===== src/rtl/ram_req_pkg.sv =====
// Shared types and default sizing for the single-port RAM responder.
// Holds the FSM state enum and the default ADDR_W/DATA_W/DEPTH values.
package ram_req_pkg;

  localparam int ADDR_W_DEF = 4;
  localparam int DATA_W_DEF = 8;
  localparam int DEPTH_DEF  = 2 ** ADDR_W_DEF;

  typedef enum logic [2:0] {
    IDLE,
    WR,
    RD1,
    RD2,
    RESP
  } state_t;

endpackage


===== src/rtl/ram_req_responder_if.sv =====
// Request/response bundle between an initiator and the RAM responder.
// master = initiator side, slave = responder side.
interface ram_req_responder_if
  import ram_req_pkg::*;
#(
  parameter int ADDR_W = ADDR_W_DEF,
  parameter int DATA_W = DATA_W_DEF
) ();

  logic              req_valid;
  logic              req_ready;
  logic              req_we;
  logic [ADDR_W-1:0] req_addr;
  logic [DATA_W-1:0] req_wdata;
  logic              rsp_valid;
  logic              rsp_ready;
  logic [DATA_W-1:0] rsp_rdata;
  logic              rsp_was_wr;
  logic [7:0]        txn_count;

  modport master (
    output req_valid, req_we, req_addr, req_wdata, rsp_ready,
    input  req_ready, rsp_valid, rsp_rdata, rsp_was_wr, txn_count
  );

  modport slave (
    input  req_valid, req_we, req_addr, req_wdata, rsp_ready,
    output req_ready, rsp_valid, rsp_rdata, rsp_was_wr, txn_count
  );

endinterface


===== src/rtl/sp_mem_core.sv =====
// DEPTH x DATA_W storage: synchronous write, registered read, async clear.
// Ports: clk, rst (active-low), i_we, i_re, i_addr, i_wdata -> o_rdata.
module sp_mem_core #(
  parameter int ADDR_W = 4,
  parameter int DATA_W = 8,
  parameter int DEPTH  = 16
) (
  input  logic              clk,
  input  logic              rst,
  input  logic              i_we,
  input  logic              i_re,
  input  logic [ADDR_W-1:0] i_addr,
  input  logic [DATA_W-1:0] i_wdata,
  output logic [DATA_W-1:0] o_rdata
);

  logic [DATA_W-1:0] r_mem [DEPTH];
  logic [DATA_W-1:0] r_rdata;

  always_ff @(posedge clk or negedge rst) begin
    if (!rst) begin
      for (int i = 0; i < DEPTH; i++)
        r_mem[i] <= '0;
    end else if (i_we) begin
      r_mem[i_addr] <= i_wdata;
    end
  end

  always_ff @(posedge clk or negedge rst) begin
    if (!rst)
      r_rdata <= '0;
    else if (i_re)
      r_rdata <= r_mem[i_addr];
  end

  assign o_rdata = r_rdata;

endmodule


===== src/rtl/ram_req_responder.sv =====
// Single-outstanding RAM request responder: FSM, req/rsp regs, txn counter.
// Ports: clk, rst (async active-low), bus (ram_req_responder_if.slave).
module ram_req_responder
  import ram_req_pkg::*;
#(
  parameter int ADDR_W = ADDR_W_DEF,
  parameter int DATA_W = DATA_W_DEF,
  parameter int DEPTH  = DEPTH_DEF
) (
  input  logic                  clk,
  input  logic                  rst,
  ram_req_responder_if.slave    bus
);

  state_t            r_state;
  state_t            w_next;
  logic              r_we;
  logic [ADDR_W-1:0] r_addr;
  logic [DATA_W-1:0] r_wdata;
  logic [DATA_W-1:0] r_rdata;
  logic              r_was_wr;
  logic [7:0]        r_count;

  logic              w_accept;
  logic              w_done;
  logic              w_mem_we;
  logic              w_mem_re;
  logic              w_ld_wack;
  logic              w_ld_rd;
  logic [DATA_W-1:0] w_mem_q;

  sp_mem_core #(
    .ADDR_W (ADDR_W),
    .DATA_W (DATA_W),
    .DEPTH  (DEPTH)
  ) u_mem (
    .clk     (clk),
    .rst     (rst),
    .i_we    (w_mem_we),
    .i_re    (w_mem_re),
    .i_addr  (r_addr),
    .i_wdata (r_wdata),
    .o_rdata (w_mem_q)
  );

  always_ff @(posedge clk or negedge rst) begin
    if (!rst)
      r_state <= IDLE;
    else
      r_state <= w_next;
  end

  always_comb begin
    w_next    = r_state;
    w_accept  = 1'b0;
    w_done    = 1'b0;
    w_mem_we  = 1'b0;
    w_mem_re  = 1'b0;
    w_ld_wack = 1'b0;
    w_ld_rd   = 1'b0;
    unique case (r_state)
      IDLE: begin
        if (bus.req_valid) begin
          w_accept = 1'b1;
          w_next   = bus.req_we ? WR : RD1;
        end
      end
      WR: begin
        w_mem_we  = r_we;
        w_ld_wack = 1'b1;
        w_next    = RESP;
      end
      RD1: begin
        w_mem_re = 1'b1;
        w_next   = RD2;
      end
      RD2: begin
        w_ld_rd = 1'b1;
        w_next  = RESP;
      end
      RESP: begin
        if (bus.rsp_ready) begin
          w_done = 1'b1;
          w_next = IDLE;
        end
      end
      default: w_next = IDLE;
    endcase
  end

  always_ff @(posedge clk or negedge rst) begin
    if (!rst) begin
      r_we     <= 1'b0;
      r_addr   <= '0;
      r_wdata  <= '0;
      r_rdata  <= '0;
      r_was_wr <= 1'b0;
      r_count  <= '0;
    end else begin
      if (w_accept) begin
        r_we    <= bus.req_we;
        r_addr  <= bus.req_addr;
        r_wdata <= bus.req_wdata;
      end
      if (w_ld_wack) begin
        r_rdata  <= '0;
        r_was_wr <= 1'b1;
      end
      if (w_ld_rd) begin
        r_rdata  <= w_mem_q;
        r_was_wr <= 1'b0;
      end
      if (w_done)
        r_count <= r_count + 8'd1;
    end
  end

  assign bus.req_ready  = (r_state == IDLE);
  assign bus.rsp_valid  = (r_state == RESP);
  assign bus.rsp_rdata  = r_rdata;
  assign bus.rsp_was_wr = r_was_wr;
  assign bus.txn_count  = r_count;

endmodule


===== src/flat_wrapper.sv =====
// flat-port wrapper written by rule: the top's interface ports become plain ports
module ram_req_responder_flat import ram_req_pkg::*;
#(
  parameter int ADDR_W = ADDR_W_DEF,
  parameter int DATA_W = DATA_W_DEF,
  parameter int DEPTH  = DEPTH_DEF
)
  (clk, rst, bus_req_valid, bus_req_we, bus_req_addr, bus_req_wdata, bus_rsp_ready, bus_req_ready, bus_rsp_valid, bus_rsp_rdata, bus_rsp_was_wr, bus_txn_count);
  ram_req_responder_if #(.ADDR_W(ADDR_W), .DATA_W(DATA_W)) bus_i ();
  input  logic clk;
  input  logic rst;
  input wire logic [$bits(bus_i.req_valid)-1:0] bus_req_valid;
  input wire logic [$bits(bus_i.req_we)-1:0] bus_req_we;
  input wire logic [$bits(bus_i.req_addr)-1:0] bus_req_addr;
  input wire logic [$bits(bus_i.req_wdata)-1:0] bus_req_wdata;
  input wire logic [$bits(bus_i.rsp_ready)-1:0] bus_rsp_ready;
  output wire logic [$bits(bus_i.req_ready)-1:0] bus_req_ready;
  output wire logic [$bits(bus_i.rsp_valid)-1:0] bus_rsp_valid;
  output wire logic [$bits(bus_i.rsp_rdata)-1:0] bus_rsp_rdata;
  output wire logic [$bits(bus_i.rsp_was_wr)-1:0] bus_rsp_was_wr;
  output wire logic [$bits(bus_i.txn_count)-1:0] bus_txn_count;
  assign bus_i.req_valid = bus_req_valid;
  assign bus_i.req_we = bus_req_we;
  assign bus_i.req_addr = bus_req_addr;
  assign bus_i.req_wdata = bus_req_wdata;
  assign bus_i.rsp_ready = bus_rsp_ready;
  assign bus_req_ready = bus_i.req_ready;
  assign bus_rsp_valid = bus_i.rsp_valid;
  assign bus_rsp_rdata = bus_i.rsp_rdata;
  assign bus_rsp_was_wr = bus_i.rsp_was_wr;
  assign bus_txn_count = bus_i.txn_count;
  ram_req_responder #(.ADDR_W(ADDR_W), .DATA_W(DATA_W), .DEPTH(DEPTH)) u_core (.clk(clk), .rst(rst), .bus(bus_i));
endmodule

===== config.mk =====
export PLATFORM = asap7
export DESIGN_NAME = ram_req_responder_flat
export DESIGN_NICKNAME = d
export VERILOG_FILES = /design/src/rtl/ram_req_pkg.sv /design/src/rtl/ram_req_responder_if.sv /design/src/rtl/sp_mem_core.sv /design/src/rtl/ram_req_responder.sv /design/src/flat_wrapper.sv
export SDC_FILE = /design/constraint.sdc
export NUM_CORES = 1
export LEC_CHECK = 0
export BUFFER_PORTS_ARGS = -buffer_cell BUFx4_ASAP7_75t_R
export CAP_MARGIN = 25
export CORE_AREA = 1 1 18.9 19.1
export CORNER = TC
export CTS_BUF_LIST = BUFx4_ASAP7_75t_R
export DETAILED_ROUTE_END_ITERATION = 8
export DIE_AREA = 0 0 19.9 20.1
export HOLD_SLACK_MARGIN = 5.0
export PLACE_DENSITY = 0.58
export SYNTH_ARGS = -nofsm -noshare
export SYNTH_HDL_FRONTEND = slang
export SYNTH_SLANG_ARGS = --single-unit

===== constraint.sdc =====
# times in ps, capacitances in fF
create_clock -name clk -period 287 [get_ports clk]
set_input_delay 28.7 -clock clk [delete_from_list [all_inputs] [get_ports clk]]
set_output_delay 28.7 -clock clk [all_outputs]
set_load 10 [all_outputs]

* Word level (Yosys, flattened, before mapping)
Index checks and enable logic that the tools add are counted.
** Storage, ports and cells
- Flip-flop bits (word level) :: 169
- Word-level logic and storage cells :: 61
** Cells by class
- Add/subtract/negate cells :: 1
- Order comparisons :: 2
- Equality and inequality tests :: 6
- Multiplexer cells :: 22
- Bitwise operators :: 1
- Reductions and logical operators :: 5
** Operators with widths (count)
- $bwmux W128 :: 1
- $mux W8 :: 5
- $bmux W8 S4 :: 1
- $demux W8 S4 :: 1
- $pmux W3 S4 :: 1
- $mux W1 :: 10
- $add A8 B1 Y8 const B :: 1
- $eq A3 B2 Y1 const B :: 2
- $mux W3 :: 2
- $ge A5 B5 Y1 const B :: 1
- $lt A5 B1 Y1 const B :: 1
- $not A4 Y5 :: 1
- $ne A2 B2 Y1 const B :: 2
- $eq A3 B1 Y1 const B :: 1
- $eq A3 B3 Y1 const B :: 1
- $logic_not A3 Y1 :: 1
- $mux W2 :: 1
- $reduce_and A2 Y1 :: 1
- $reduce_bool A2 Y1 :: 1
- $reduce_or A2 Y1 :: 1
- $logic_and A1 B1 Y1 :: 1

* Depth between registers and ports, before layout
Gate-level depths: netlist (run 1).
- Word-level depth :: 6
- Depth in mapped cells :: 9
- Depth with buffers taken out :: 5

* By module
From an unflattened synthesis (run 1), not the netlist that was laid out.
** Unflattened totals
- Cell total of the unflattened synthesis :: 850
- Area total of the unflattened synthesis :: 126.248 um2
** Modules (own cells, without submodules)
- sp_mem_core :: instances 1, cells each 704, area an instance 104.655 um2, sequential area each 51.555 um2
- ram_req_responder :: instances 1, cells each 146, area an instance 21.593 um2, sequential area each 12.510 um2

* Worst setup path after synthesis (run 1)
Ideal clock, no wire load.
- Path kind :: reg2reg
- Start :: register u_core.r_state[2]
- End :: register u_core.r_wdata[0]
- Setup time :: 8.5 ps
- Arrival time :: 264.4 ps
- Data required time :: 278.5 ps
- Setup slack :: 14.1 ps
- Cell stages (with the launch flop) :: 7
- Buffers on the path :: 2
- Clock period less this slack :: 272.9 ps
- Cell sequence :: DFFASRHQNx1 BUFx3 AND3x1 AND2x4 BUFx3 NOR2x1 AO21x1
** On the way
- Longest elaborated chain between the ends :: 2
** Ends and longest elaborated chain
- from (decl) :: RTL line ram_req_responder.sv:15 : state_t r_state;
- from (signal assigned) :: RTL line ram_req_responder.sv:50 : r_state <= w_next;
- $logic_not A3 Y1
- named net bus_req_ready :: RTL line flat_wrapper.sv:17 : output wire logic [$bits(bus_i.req_ready)-1:0] bus_req_ready;
- $mux W1 :: RTL line ram_req_responder.sv:61 : unique case (r_state)
- to (signal assigned) :: RTL line ram_req_responder.sv:103 : r_wdata <= bus.req_wdata;
- to (decl) :: RTL line ram_req_responder.sv:19 : logic [DATA_W-1:0] r_wdata;
The timed path passes the listed nets, and every way through them passes these cells.
A chain may end at the register's enable or synchronous reset.

* Worst setup path after layout (run 1)
- Start :: register u_core.r_addr[1]
- End :: register u_core.u_mem.r_mem[61] (netlist name)
** On the way
- Longest elaborated chain between the ends :: 6
- Elaborated cells on any way between the ends :: 7
- Classes of those cells :: 2 x order compare; 3 x mux; 1 x bitwise; 1 x reduce/logical
** Ends and longest elaborated chain
- from (decl) :: RTL line ram_req_responder.sv:18 : logic [ADDR_W-1:0] r_addr;
- from (signal assigned) :: RTL line ram_req_responder.sv:102 : r_addr <= bus.req_addr;
- $not A4 Y5 (implied by the code) * :: RTL line sp_mem_core.sv:25 : r_mem[i_addr] <= i_wdata;
- $ge A5 B5 Y1 (implied by the code) or $lt A5 B1 Y1 (tied branches) :: RTL line sp_mem_core.sv:25
- $logic_and A1 B1 Y1 (implied by the code) :: RTL line sp_mem_core.sv:25
- $mux W8 (implied by the code) :: RTL line sp_mem_core.sv:25
- $demux W8 S4 * :: RTL line sp_mem_core.sv:25
- $bwmux W128 * :: RTL line sp_mem_core.sv:25
- to (signal, indexed assignment) :: RTL line sp_mem_core.sv:25
- to (decl) :: RTL line sp_mem_core.sv:17 : logic [DATA_W-1:0] r_mem [DEPTH];
Mark *: on every way between the ends. The rest lies on a longest branch, timed or not.

==> results of run 1 <==
worst max-delay path, cell delays in order, from the launching register on:
cell,delay [ps]
DFFASRHQNx1,77
BUFx10,41
AND2x2,45
AND3x1,43
AND2x2,32
AOI21x1,12
metrics by stage:
stage | util | cells | worst slack, ps
final | 0.466 | 1245 | 5.74
after global routing | 0.466 | 1245 | -7.37
after CTS | 0.464 | 1240 | 0.181
after detailed placement | 0.444 | 1163 | 4.67
after global placement | 0.444 | 1163 | 11.0
after floorplan | - | 1004 | 14.1
power by group:
| part | switching, uW | internal, uW |
|---|---|---|
| Combinational | 853 | 663 |
| Clock | 255 | 137 |
| Sequential | 213 | 922 |
state kept, by name, summed over array words and instances, names as in the netlist:
signal,cells
u_core.r_state,3
u_core.bus.rsp_rdata,8
u_core.bus.txn_count,8
u_core.r_addr,4
u_core.r_wdata,8
u_core.bus.rsp_was_wr,1
u_core.u_mem.o_rdata,8
u_core.u_mem.r_mem,128
u_core.r_we,1
timing repair:
action                                  4_1_cts  5_1_grt
gates resized for setup                       1        7
setup buffers                                 4        0
hold endpoints to repair                     52        5
hold buffers                                 41        5
endpoints found under the setup margin        3       22
Yosys cell counts:
master       number
AND5x2            1
AND2x2           92
AO32x1            8
NAND2x2           3
OR5x1             1
BUFx2            24
INVx3             1
OR2x2             7
BUFx3            15
TIEHIx1           1
INVx1            53
AND5x1            1
OR3x1            19
OA211x2          26
OAI21x1          17
XNOR2x1           1
BUFx6f            7
DFFASRHQNx1     169
AOI21x1         102
XNOR2x2           4
AND2x4            1
INVx2             2
BUFx4f            2
NOR2x1           17
AO33x2            7
OR4x1             2
OA21x2           50
AO21x1           36
AND4x1            1
AND3x1           44
NAND2x1         122
layer usage:
| layer | vias to the layer above | wire length (um) |
|---|---|---|
| M1 | 3159 | - |
| M2 | 4982 | 1140 |
| M3 | 347 | 1400 |
| M4 | 24 | 171 |
| M5 | 0 | 27 |
| M6 | 0 | 0 |
| M7 | - | 0 |
cell type report:
type	count	area, um2
fill	1675	170
sequential	169	64.1
tap	132	3.85
inverter	56	2.51
clock buffer	19	1.94
clock inverter	13	1.01
multi-input combinational	562	55.9
tie	169	7.39
timing repair buffer	125	11.9
worst max path at each step:
stage | startpoint | endpoint | slack [ps] | depth (start not counted)
3_5_place_dp | u_core.r_addr[1] | u_core.u_mem.r_mem[85] | 5 | 5
5_1_grt | u_core.r_addr[1] | u_core.u_mem.o_rdata[3] | -7 | 6
6_report | u_core.r_addr[1] | u_core.u_mem.r_mem[61] | 6 | 5
3_3_place_gp | u_core.r_addr[1] | u_core.u_mem.r_mem[94] | 11 | 5
2_1_floorplan | u_core.r_state[2] | u_core.r_wdata[0] | 14 | 6
4_1_cts | u_core.r_state[2] | bus_rsp_valid | 0.2 | 4
logic make-up (layout without fill, tap and decap cells):
group / Yosys count / count (layout)
other cells: 1 / 169
compound gates: 246 / 246
simple gates: 311 / 311
xor+xnor: 5 / 5
buf+inv: 104 / 213
flops: 169 / 169
==> flow_metrics.tcl, run 1 <==
set metrics [dict create \
    ys_warn_count 1 \
    synthAdderAreaFrac 0 \
    wl_mm 2.73 \
    netlist_area_um2 127 \
    grt_first_pass_wirelength_mm 4.24 \
    synth.largest_area_cell "DFFASRHQNx1" \
    h-tree-depth 4 \
    synth-compound-area-share 0.214 \
    max_freq_mhz 3560 \
    p_total_uw 3040 \
    rrSetupSlack_ps 6 \
    gp_congestion 0.563 \
    vias_per_cell 6.84 \
    slew_viol_final 0 \
    slew_headroom 0.460 \
    synth_comb_area_leader "simple AND/OR/NAND/NOR gates" \
    start_util 0.398 \
    portBuffers 35 \
    path_class "flip-flop to flip-flop" \
    io_pins 36 \
    synth_top_area_frac 0.506 \
    clk_latency_ps 80 \
    die_h_um 20.1 \
    start_kind "flip-flop" \
    die_area_um2 400 \
    cts_made_buffers 17 \
    avgSynthCellArea_um2 0.151 \
    rows 66 \
    layout_common_cells "DFFASRHQNx1, TIEHIx1, NAND2x1" \
    synthSimpleGateAreaFrac 0.219 \
    path_clk_slew_ps 27 \
    fin_crit_ps 281 \
    route.detailed.drc 0 \
    fin_crit_sh 0.980 \
    clock-sinks 169 \
    whs_ps 8.66 \
    p_per_area_nw_per_um2 20500 \
    status "complete, no violations" \
    antenna_cells 0 \
    nets 1117 \
    drt_iter0_drc 221 \
    r2r_end "u_core.u_mem.r_mem[61]" \
    yosysSeqAreaShare 0.506 \
    crit_arrival_ps 339 \
    crit_required_ps 345 \
    m2_usage 0.211 \
    path_max_fanout 32 \
    fin_worst_skew_ps 6.72 \
    synth_xor_area_frac 0.00645 \
    overflow 0 \
    die_w_um 19.9 \
    synthDistinctLibCells 31 \
    ys_seq_elements 169 \
    grtUsageTotal 0.0854 \
    area_delta_synth_final_pct 17.3 \
    drt_pass1_iterations 4 \
    place_area_um2 141 \
    cts_tree "built" \
    worst_slew_pin_slew_ps 173 \
    netlist_top_cells_area "DFFASRHQNx1, AOI21x1, NAND2x1, AND2x2, OA21x2" \
    endpoint_kind "flip-flop" \
    grt_pass1_vias 7541 \
    grtUsagem3 0.172 \
    core-area_um2 319 \
    hpwl_mm 1.84 \
    static-leakage-power_uw 0.107 \
    r2r_start "u_core.r_addr[1]" \
    syn_inst 836 \
    hold_class "input pin to asynchronous set/reset pin" \
    cts.path.max_buffers 2 \
    grt_max_degree 52 \
    fin_tns_setup_ps 0 \
    detail-route-antenna-nets 0 \
    via_count 8512 \
    r2r_cells 5 \
    wl_per_cell_um 2.20 \
    fin_area_um2 148 \
    cap_viol_max_count 0 \
    hold_viol 0 \
    busiest_layer "M2" \
    drive_gt1_frac 0.317 \
    vdd_drop_max_uv 5910 \
    setup_viol 0 \
    use_m4 0.0193 \
    cts_root_buffer "BUFx4" \
]
No activity file was read; power rests on OpenSTA's default activity.
==> run 2: changes to the inputs <==
--- a/config.mk
+++ b/config.mk
@@ -13,6 +13,7 @@
 export DETAILED_ROUTE_END_ITERATION = 8
 export DIE_AREA = 0 0 19.9 20.1
 export HOLD_SLACK_MARGIN = 5.0
+export MAX_ROUTING_LAYER = M5
 export PLACE_DENSITY = 0.58
 export SYNTH_ARGS = -nofsm -noshare
 export SYNTH_HDL_FRONTEND = slang
==> flow_metrics.tcl, run 2 (synthesized netlist as in run 1, its figures left out) <==
set metrics [dict create \
    start_kind "flip-flop" \
    hpwl_mm 1.86 \
    vdd_drop_max_uv 5760 \
    portBuffers 35 \
    endpoint_kind "flip-flop" \
    path_class "flip-flop to flip-flop" \
    die_area_um2 400 \
    detail-route-antenna-nets 0 \
    grtUsageTotal 0.111 \
    gp_congestion 0.607 \
    drive_gt1_frac 0.324 \
    static-leakage-power_uw 0.108 \
    cts_made_buffers 17 \
    final_util 0.469 \
    slew_headroom 0.257 \
    grt_first_pass_wirelength_mm 4.21 \
    setup_viol 0 \
    drt_pass1_iterations 4 \
    start_util 0.398 \
    layout_common_cells "DFFASRHQNx1, TIEHIx1, NAND2x1" \
    fin_worst_skew_ps 6.61 \
    crit_start "u_core.r_addr[1]" \
    largest_register_ffs 128 \
    path_clk_slew_ps 30 \
    cts_tree "built" \
    largest-register "u_core.u_mem.r_mem" \
    p_per_area_nw_per_um2 20500 \
    hold_viol 0 \
    fin_crit_ps 281 \
    core-area_um2 319 \
    cts_root_buffer "BUFx4" \
    area_delta_synth_final_pct 18.1 \
    finalNonFillerCells 1248 \
    path_max_fanout 44 \
    dp.cells 1166 \
    fin_crit_sh 0.980 \
    cap_viol_max_count 0 \
    hold_class "input pin to asynchronous set/reset pin" \
    route.detailed.drc 0 \
    nets 1120 \
    vias_per_cell 6.84 \
    r2r_start "u_core.r_addr[1]" \
    crit_arrival_ps 358 \
    clk_latency_ps 81 \
    io_pins 36 \
    worst_slew_pin_slew_ps 238 \
    wl_mm 2.73 \
    grt_pass1_vias 7514 \
    h-tree-depth 4 \
    wl_per_cell_um 2.19 \
    rsz0062_at_grt "yes" \
    grt_max_degree 48 \
    overflow 0 \
    die_w_um 19.9 \
    clock-sinks 169 \
    slew_viol_final 0 \
    antenna_cells 0 \
    max_freq_mhz 3550 \
    via_count 8535 \
    die_h_um 20.1 \
    nFillCells 1667 \
    drt_iter0_drc 228 \
    rows 66 \
    status "complete, no violations" \
    crit_required_ps 363 \
    cts.path.max_buffers 2 \
]
==> run 2: cell types whose count changed in the layout (fill, tap and decap cells not counted), sizes merged <==
cell	delta
BUF	+1
INV	-1
CKINVDC	+3
==> run 2: through the flow <==
stage	total power (uW)	setup WS [ps]	hold slack, ps	instance area [um2]	TNS [ps]
CTS	3070	2.00	5.48	149	0
finish	3070	5.63	11.4	150	0
detailed placement	2620	5.92	50.6	142	0
global route	3190	-0.226	8.50	150	-0.305
floorplan	2310	14.1	7.54	134	0
global placement	2610	11.7	52.5	142	0
==> run 2: power by group <==
group	internal, uW	leakage, uW	switching, uW	total [uW]
clock	136	0.00379	280	417
combinational	663	0.0774	855	1520
sequential	921	0.0265	215	1140
==> run 2: per-layer routing <==
metal,track usage,routed length [um],vias to the layer above
M1,-,-,3165
M2,0.209,1140,4988
M3,0.173,1390,344
M4,0.0195,164,38
M5,0.0154,36,0
M6,-,0,0
M7,-,0,-
==> run 2: worst paths after layout <==
kind                                           end  slack, ps  cells past startpoint
min in group clk                 u_core.r_state[2]         14                      5
hold reg to reg             u_core.u_mem.r_mem[51]         55                      1
setup reg to reg           u_core.u_mem.o_rdata[5]          6                      6
hold / removal              u_core.u_mem.r_mem[53]         11                      4
setup / recovery           u_core.u_mem.o_rdata[5]          6                      6
max in group asynchronous        u_core.r_wdata[0]        178                      4
==> run 2: critical path: stages (launching register included) <==
cell	delay, ps
DFFASRHQNx1	79
BUFx8	51
OR2x2	36
OAI21x1	12
AO32x1	33
OR3x1	29
OA21x2	24
==> run 2: timing repair <==
item / CTS / global route
setup buffers: 2 / 2
hold endpoints to repair: 60 / 3
resized for setup: 4 / 10
hold buffers: 43 / 3
pin swaps: 0 / 1
cloned: 0 / 0
setup endpoints to repair: 4 / 60
==> run 2: cell type report <==
type / instances / area (um2) / share of cell area
inverters: 56 / 2.51 / 0.0168
clock buffers: 17 / 1.74 / 0.0116
repair buffers: 128 / 11.9 / 0.0799
clock inverters: 15 / 2.08 / 0.0139
flip-flops and latches: 169 / 64.1 / 0.428
well taps: 132 / 3.85 / 0.0257
tie cells: 169 / 7.39 / 0.0494
multi-input cells: 562 / 55.9 / 0.374
==> run 3: changes to the inputs <==
--- a/config.mk
+++ b/config.mk
@@ -7,11 +7,11 @@
 export LEC_CHECK = 0
 export BUFFER_PORTS_ARGS = -buffer_cell BUFx4_ASAP7_75t_R
 export CAP_MARGIN = 25
-export CORE_AREA = 1 1 18.9 19.1
+export CORE_AREA = 2 2 19.9 20.1
 export CORNER = TC
 export CTS_BUF_LIST = BUFx4_ASAP7_75t_R
 export DETAILED_ROUTE_END_ITERATION = 8
-export DIE_AREA = 0 0 19.9 20.1
+export DIE_AREA = 0 0 21.9 22.1
 export HOLD_SLACK_MARGIN = 5.0
 export MAX_ROUTING_LAYER = M5
 export PLACE_DENSITY = 0.58
==> flow_metrics.tcl, run 3 (synthesized netlist as in run 1, its figures left out) <==
set metrics [dict create \
    static-leakage-power_uw 0.107 \
    die_w_um 21.9 \
    layout_common_cells "DFFASRHQNx1, TIEHIx1, NAND2x1" \
    endpoint_kind "flip-flop" \
    path_clk_slew_ps 29 \
    die_h_um 22.1 \
    gp_congestion 0.613 \
    dp.cells 1165 \
    wl_mm 2.78 \
    drive_gt1_frac 0.317 \
    cts_tree "built" \
    core-area_um2 318 \
    h-tree-depth 4 \
    fin_crit_sh 0.968 \
    drt_iter0_drc 202 \
    drt_pass1_iterations 6 \
    crit_arrival_ps 338 \
    route.detailed.drc 0 \
    cap_viol_max_count 0 \
    vdd_drop_max_uv 6400 \
    crit_start "u_core.r_addr[1]" \
    cts_made_buffers 17 \
    overflow 0 \
    area_delta_synth_final_pct 17.1 \
    p_per_area_nw_per_um2 20600 \
    max_freq_mhz 3600 \
    path_max_fanout 20 \
    hold_viol 0 \
    crit_required_ps 347 \
    finalNonFillerCells 1244 \
    multi_input_area_um2 55.9 \
    crit_family "compound AO/OA/AOI/OAI gates" \
    cts.path.max_buffers 2 \
    wl_per_cell_um 2.24 \
    fin_worst_skew_ps 6.34 \
    antenna_cells 0 \
    detail-route-antenna-nets 0 \
    start_kind "flip-flop" \
    route.m4.wl_um 161 \
    regArea_um2 64.1 \
    hpwl_mm 1.94 \
    fin_crit_ps 278 \
    portBuffers 35 \
    clock-sinks 169 \
    setup_viol 0 \
    largest-register "u_core.u_mem.r_mem" \
    place_area_um2 142 \
    nets 1116 \
    io_pins 36 \
    rows 66 \
    slew_viol_final 0 \
    vias_per_cell 6.89 \
    grtUsageTotal 0.0918 \
    crit_path_cell_trace "BUFx6f, BUFx6f, NAND2x1, OA211x2, AO21x1, AO21x1, OA21x2" \
    wl_m3_mm 1.40 \
    r2r_start "u_core.r_addr[1]" \
    m2_length_mm 1.18 \
    max_stage_delay_ps 79 \
    grt_max_degree 38 \
    largest_register_ffs 128 \
    clk_latency_ps 79 \
    start_util 0.399 \
    fin_area_um2 148 \
    worst_slew_pin_slew_ps 180 \
    via_count 8571 \
    crit_buf_inv 2 \
    die_area_um2 484 \
    nFillCells 1682 \
    hold_class "input pin to asynchronous set/reset pin" \
    cts_root_buffer "BUFx4" \
    grt_pass1_vias 7541 \
    path_class "flip-flop to flip-flop" \
    status "complete, no violations" \
    slew_headroom 0.436 \
    grt_first_pass_wirelength_mm 4.32 \
    slowest_stage "DFFASRHQNx1" \
]
[run 3: area by class of cell]
| cell class | count | share of cell area |
|---|---|---|
| clock buffers | 20 | 0.0138 |
| well taps | 132 | 0.0260 |
| multi-input cells | 562 | 0.377 |
| clock inverters | 12 | 0.00629 |
| flip-flops and latches | 169 | 0.432 |
| tie cells | 169 | 0.0499 |
| repair buffers | 124 | 0.0785 |
| inverters | 56 | 0.0169 |
[run 3: worst register-to-register path, stage by stage (launching register included)]
cell and delay [ps]:
DFFASRHQNx1 79, BUFx6f 31, BUFx6f 28, NAND2x1 21
OA211x2 30, AO21x1 21, AO21x1 26, OA21x2 25
[run 3: worst paths after layout]
path                                                end  slack [ps]  depth (start not counted)
worst max register to register  u_core.u_mem.o_rdata[3]           9                          7
max in group asynchronous              u_core.r_addr[3]         193                          4
worst min-delay path            u_core.u_mem.r_mem[119]          10                          4
worst min register to register  u_core.bus.rsp_rdata[4]          55                          1
min in group clk                       u_core.r_addr[3]          12                          4
worst max-delay path            u_core.u_mem.o_rdata[3]           9                          7
[run 3: timing repair]
item	CTS	global route
gates resized for setup	2	3
setup buffers	2	1
setup endpoints to repair	2	2
gates cloned	0	0
hold buffers	42	2
endpoints found under the hold margin	54	2
[run 3: per-layer routing]
metal,vias to the layer above,part of all wire,track usage
M4,38,0.058,0.0132
M3,384,0.50,0.143
M1,3156,-,-
M6,0,0,-
M7,-,0,-
M5,0,0.016,0.0140
M2,4993,0.42,0.173
[run 3: per-stage QoR]
| step | util | hold WS, ps | total power, uW | setup slack (ps) | TNS (ps) |
|---|---|---|---|---|---|
| 3_3_place_gp | 0.446 | 51.3 | 2620 | 15.3 | 0 |
| 2_1_floorplan | - | 7.54 | 2310 | 14.1 | 0 |
| 4_1_cts | 0.466 | 5.31 | 3050 | 0.0236 | 0 |
| 3_5_place_dp | 0.446 | 53.1 | 2630 | 15.2 | 0 |
| 5_1_grt | 0.467 | 5.14 | 3160 | -1.37 | -1.37 |
| 6_report | 0.467 | 10.2 | 3050 | 9.11 | 0 |
[run 3: power by group]
group	internal, uW	total, uW	leakage, uW	switching, uW
Clock	142	397	0.00341	255
Combinational	655	1520	0.0767	867
Sequential	922	1130	0.0265	207
Total	1720	3050	0.107	1330
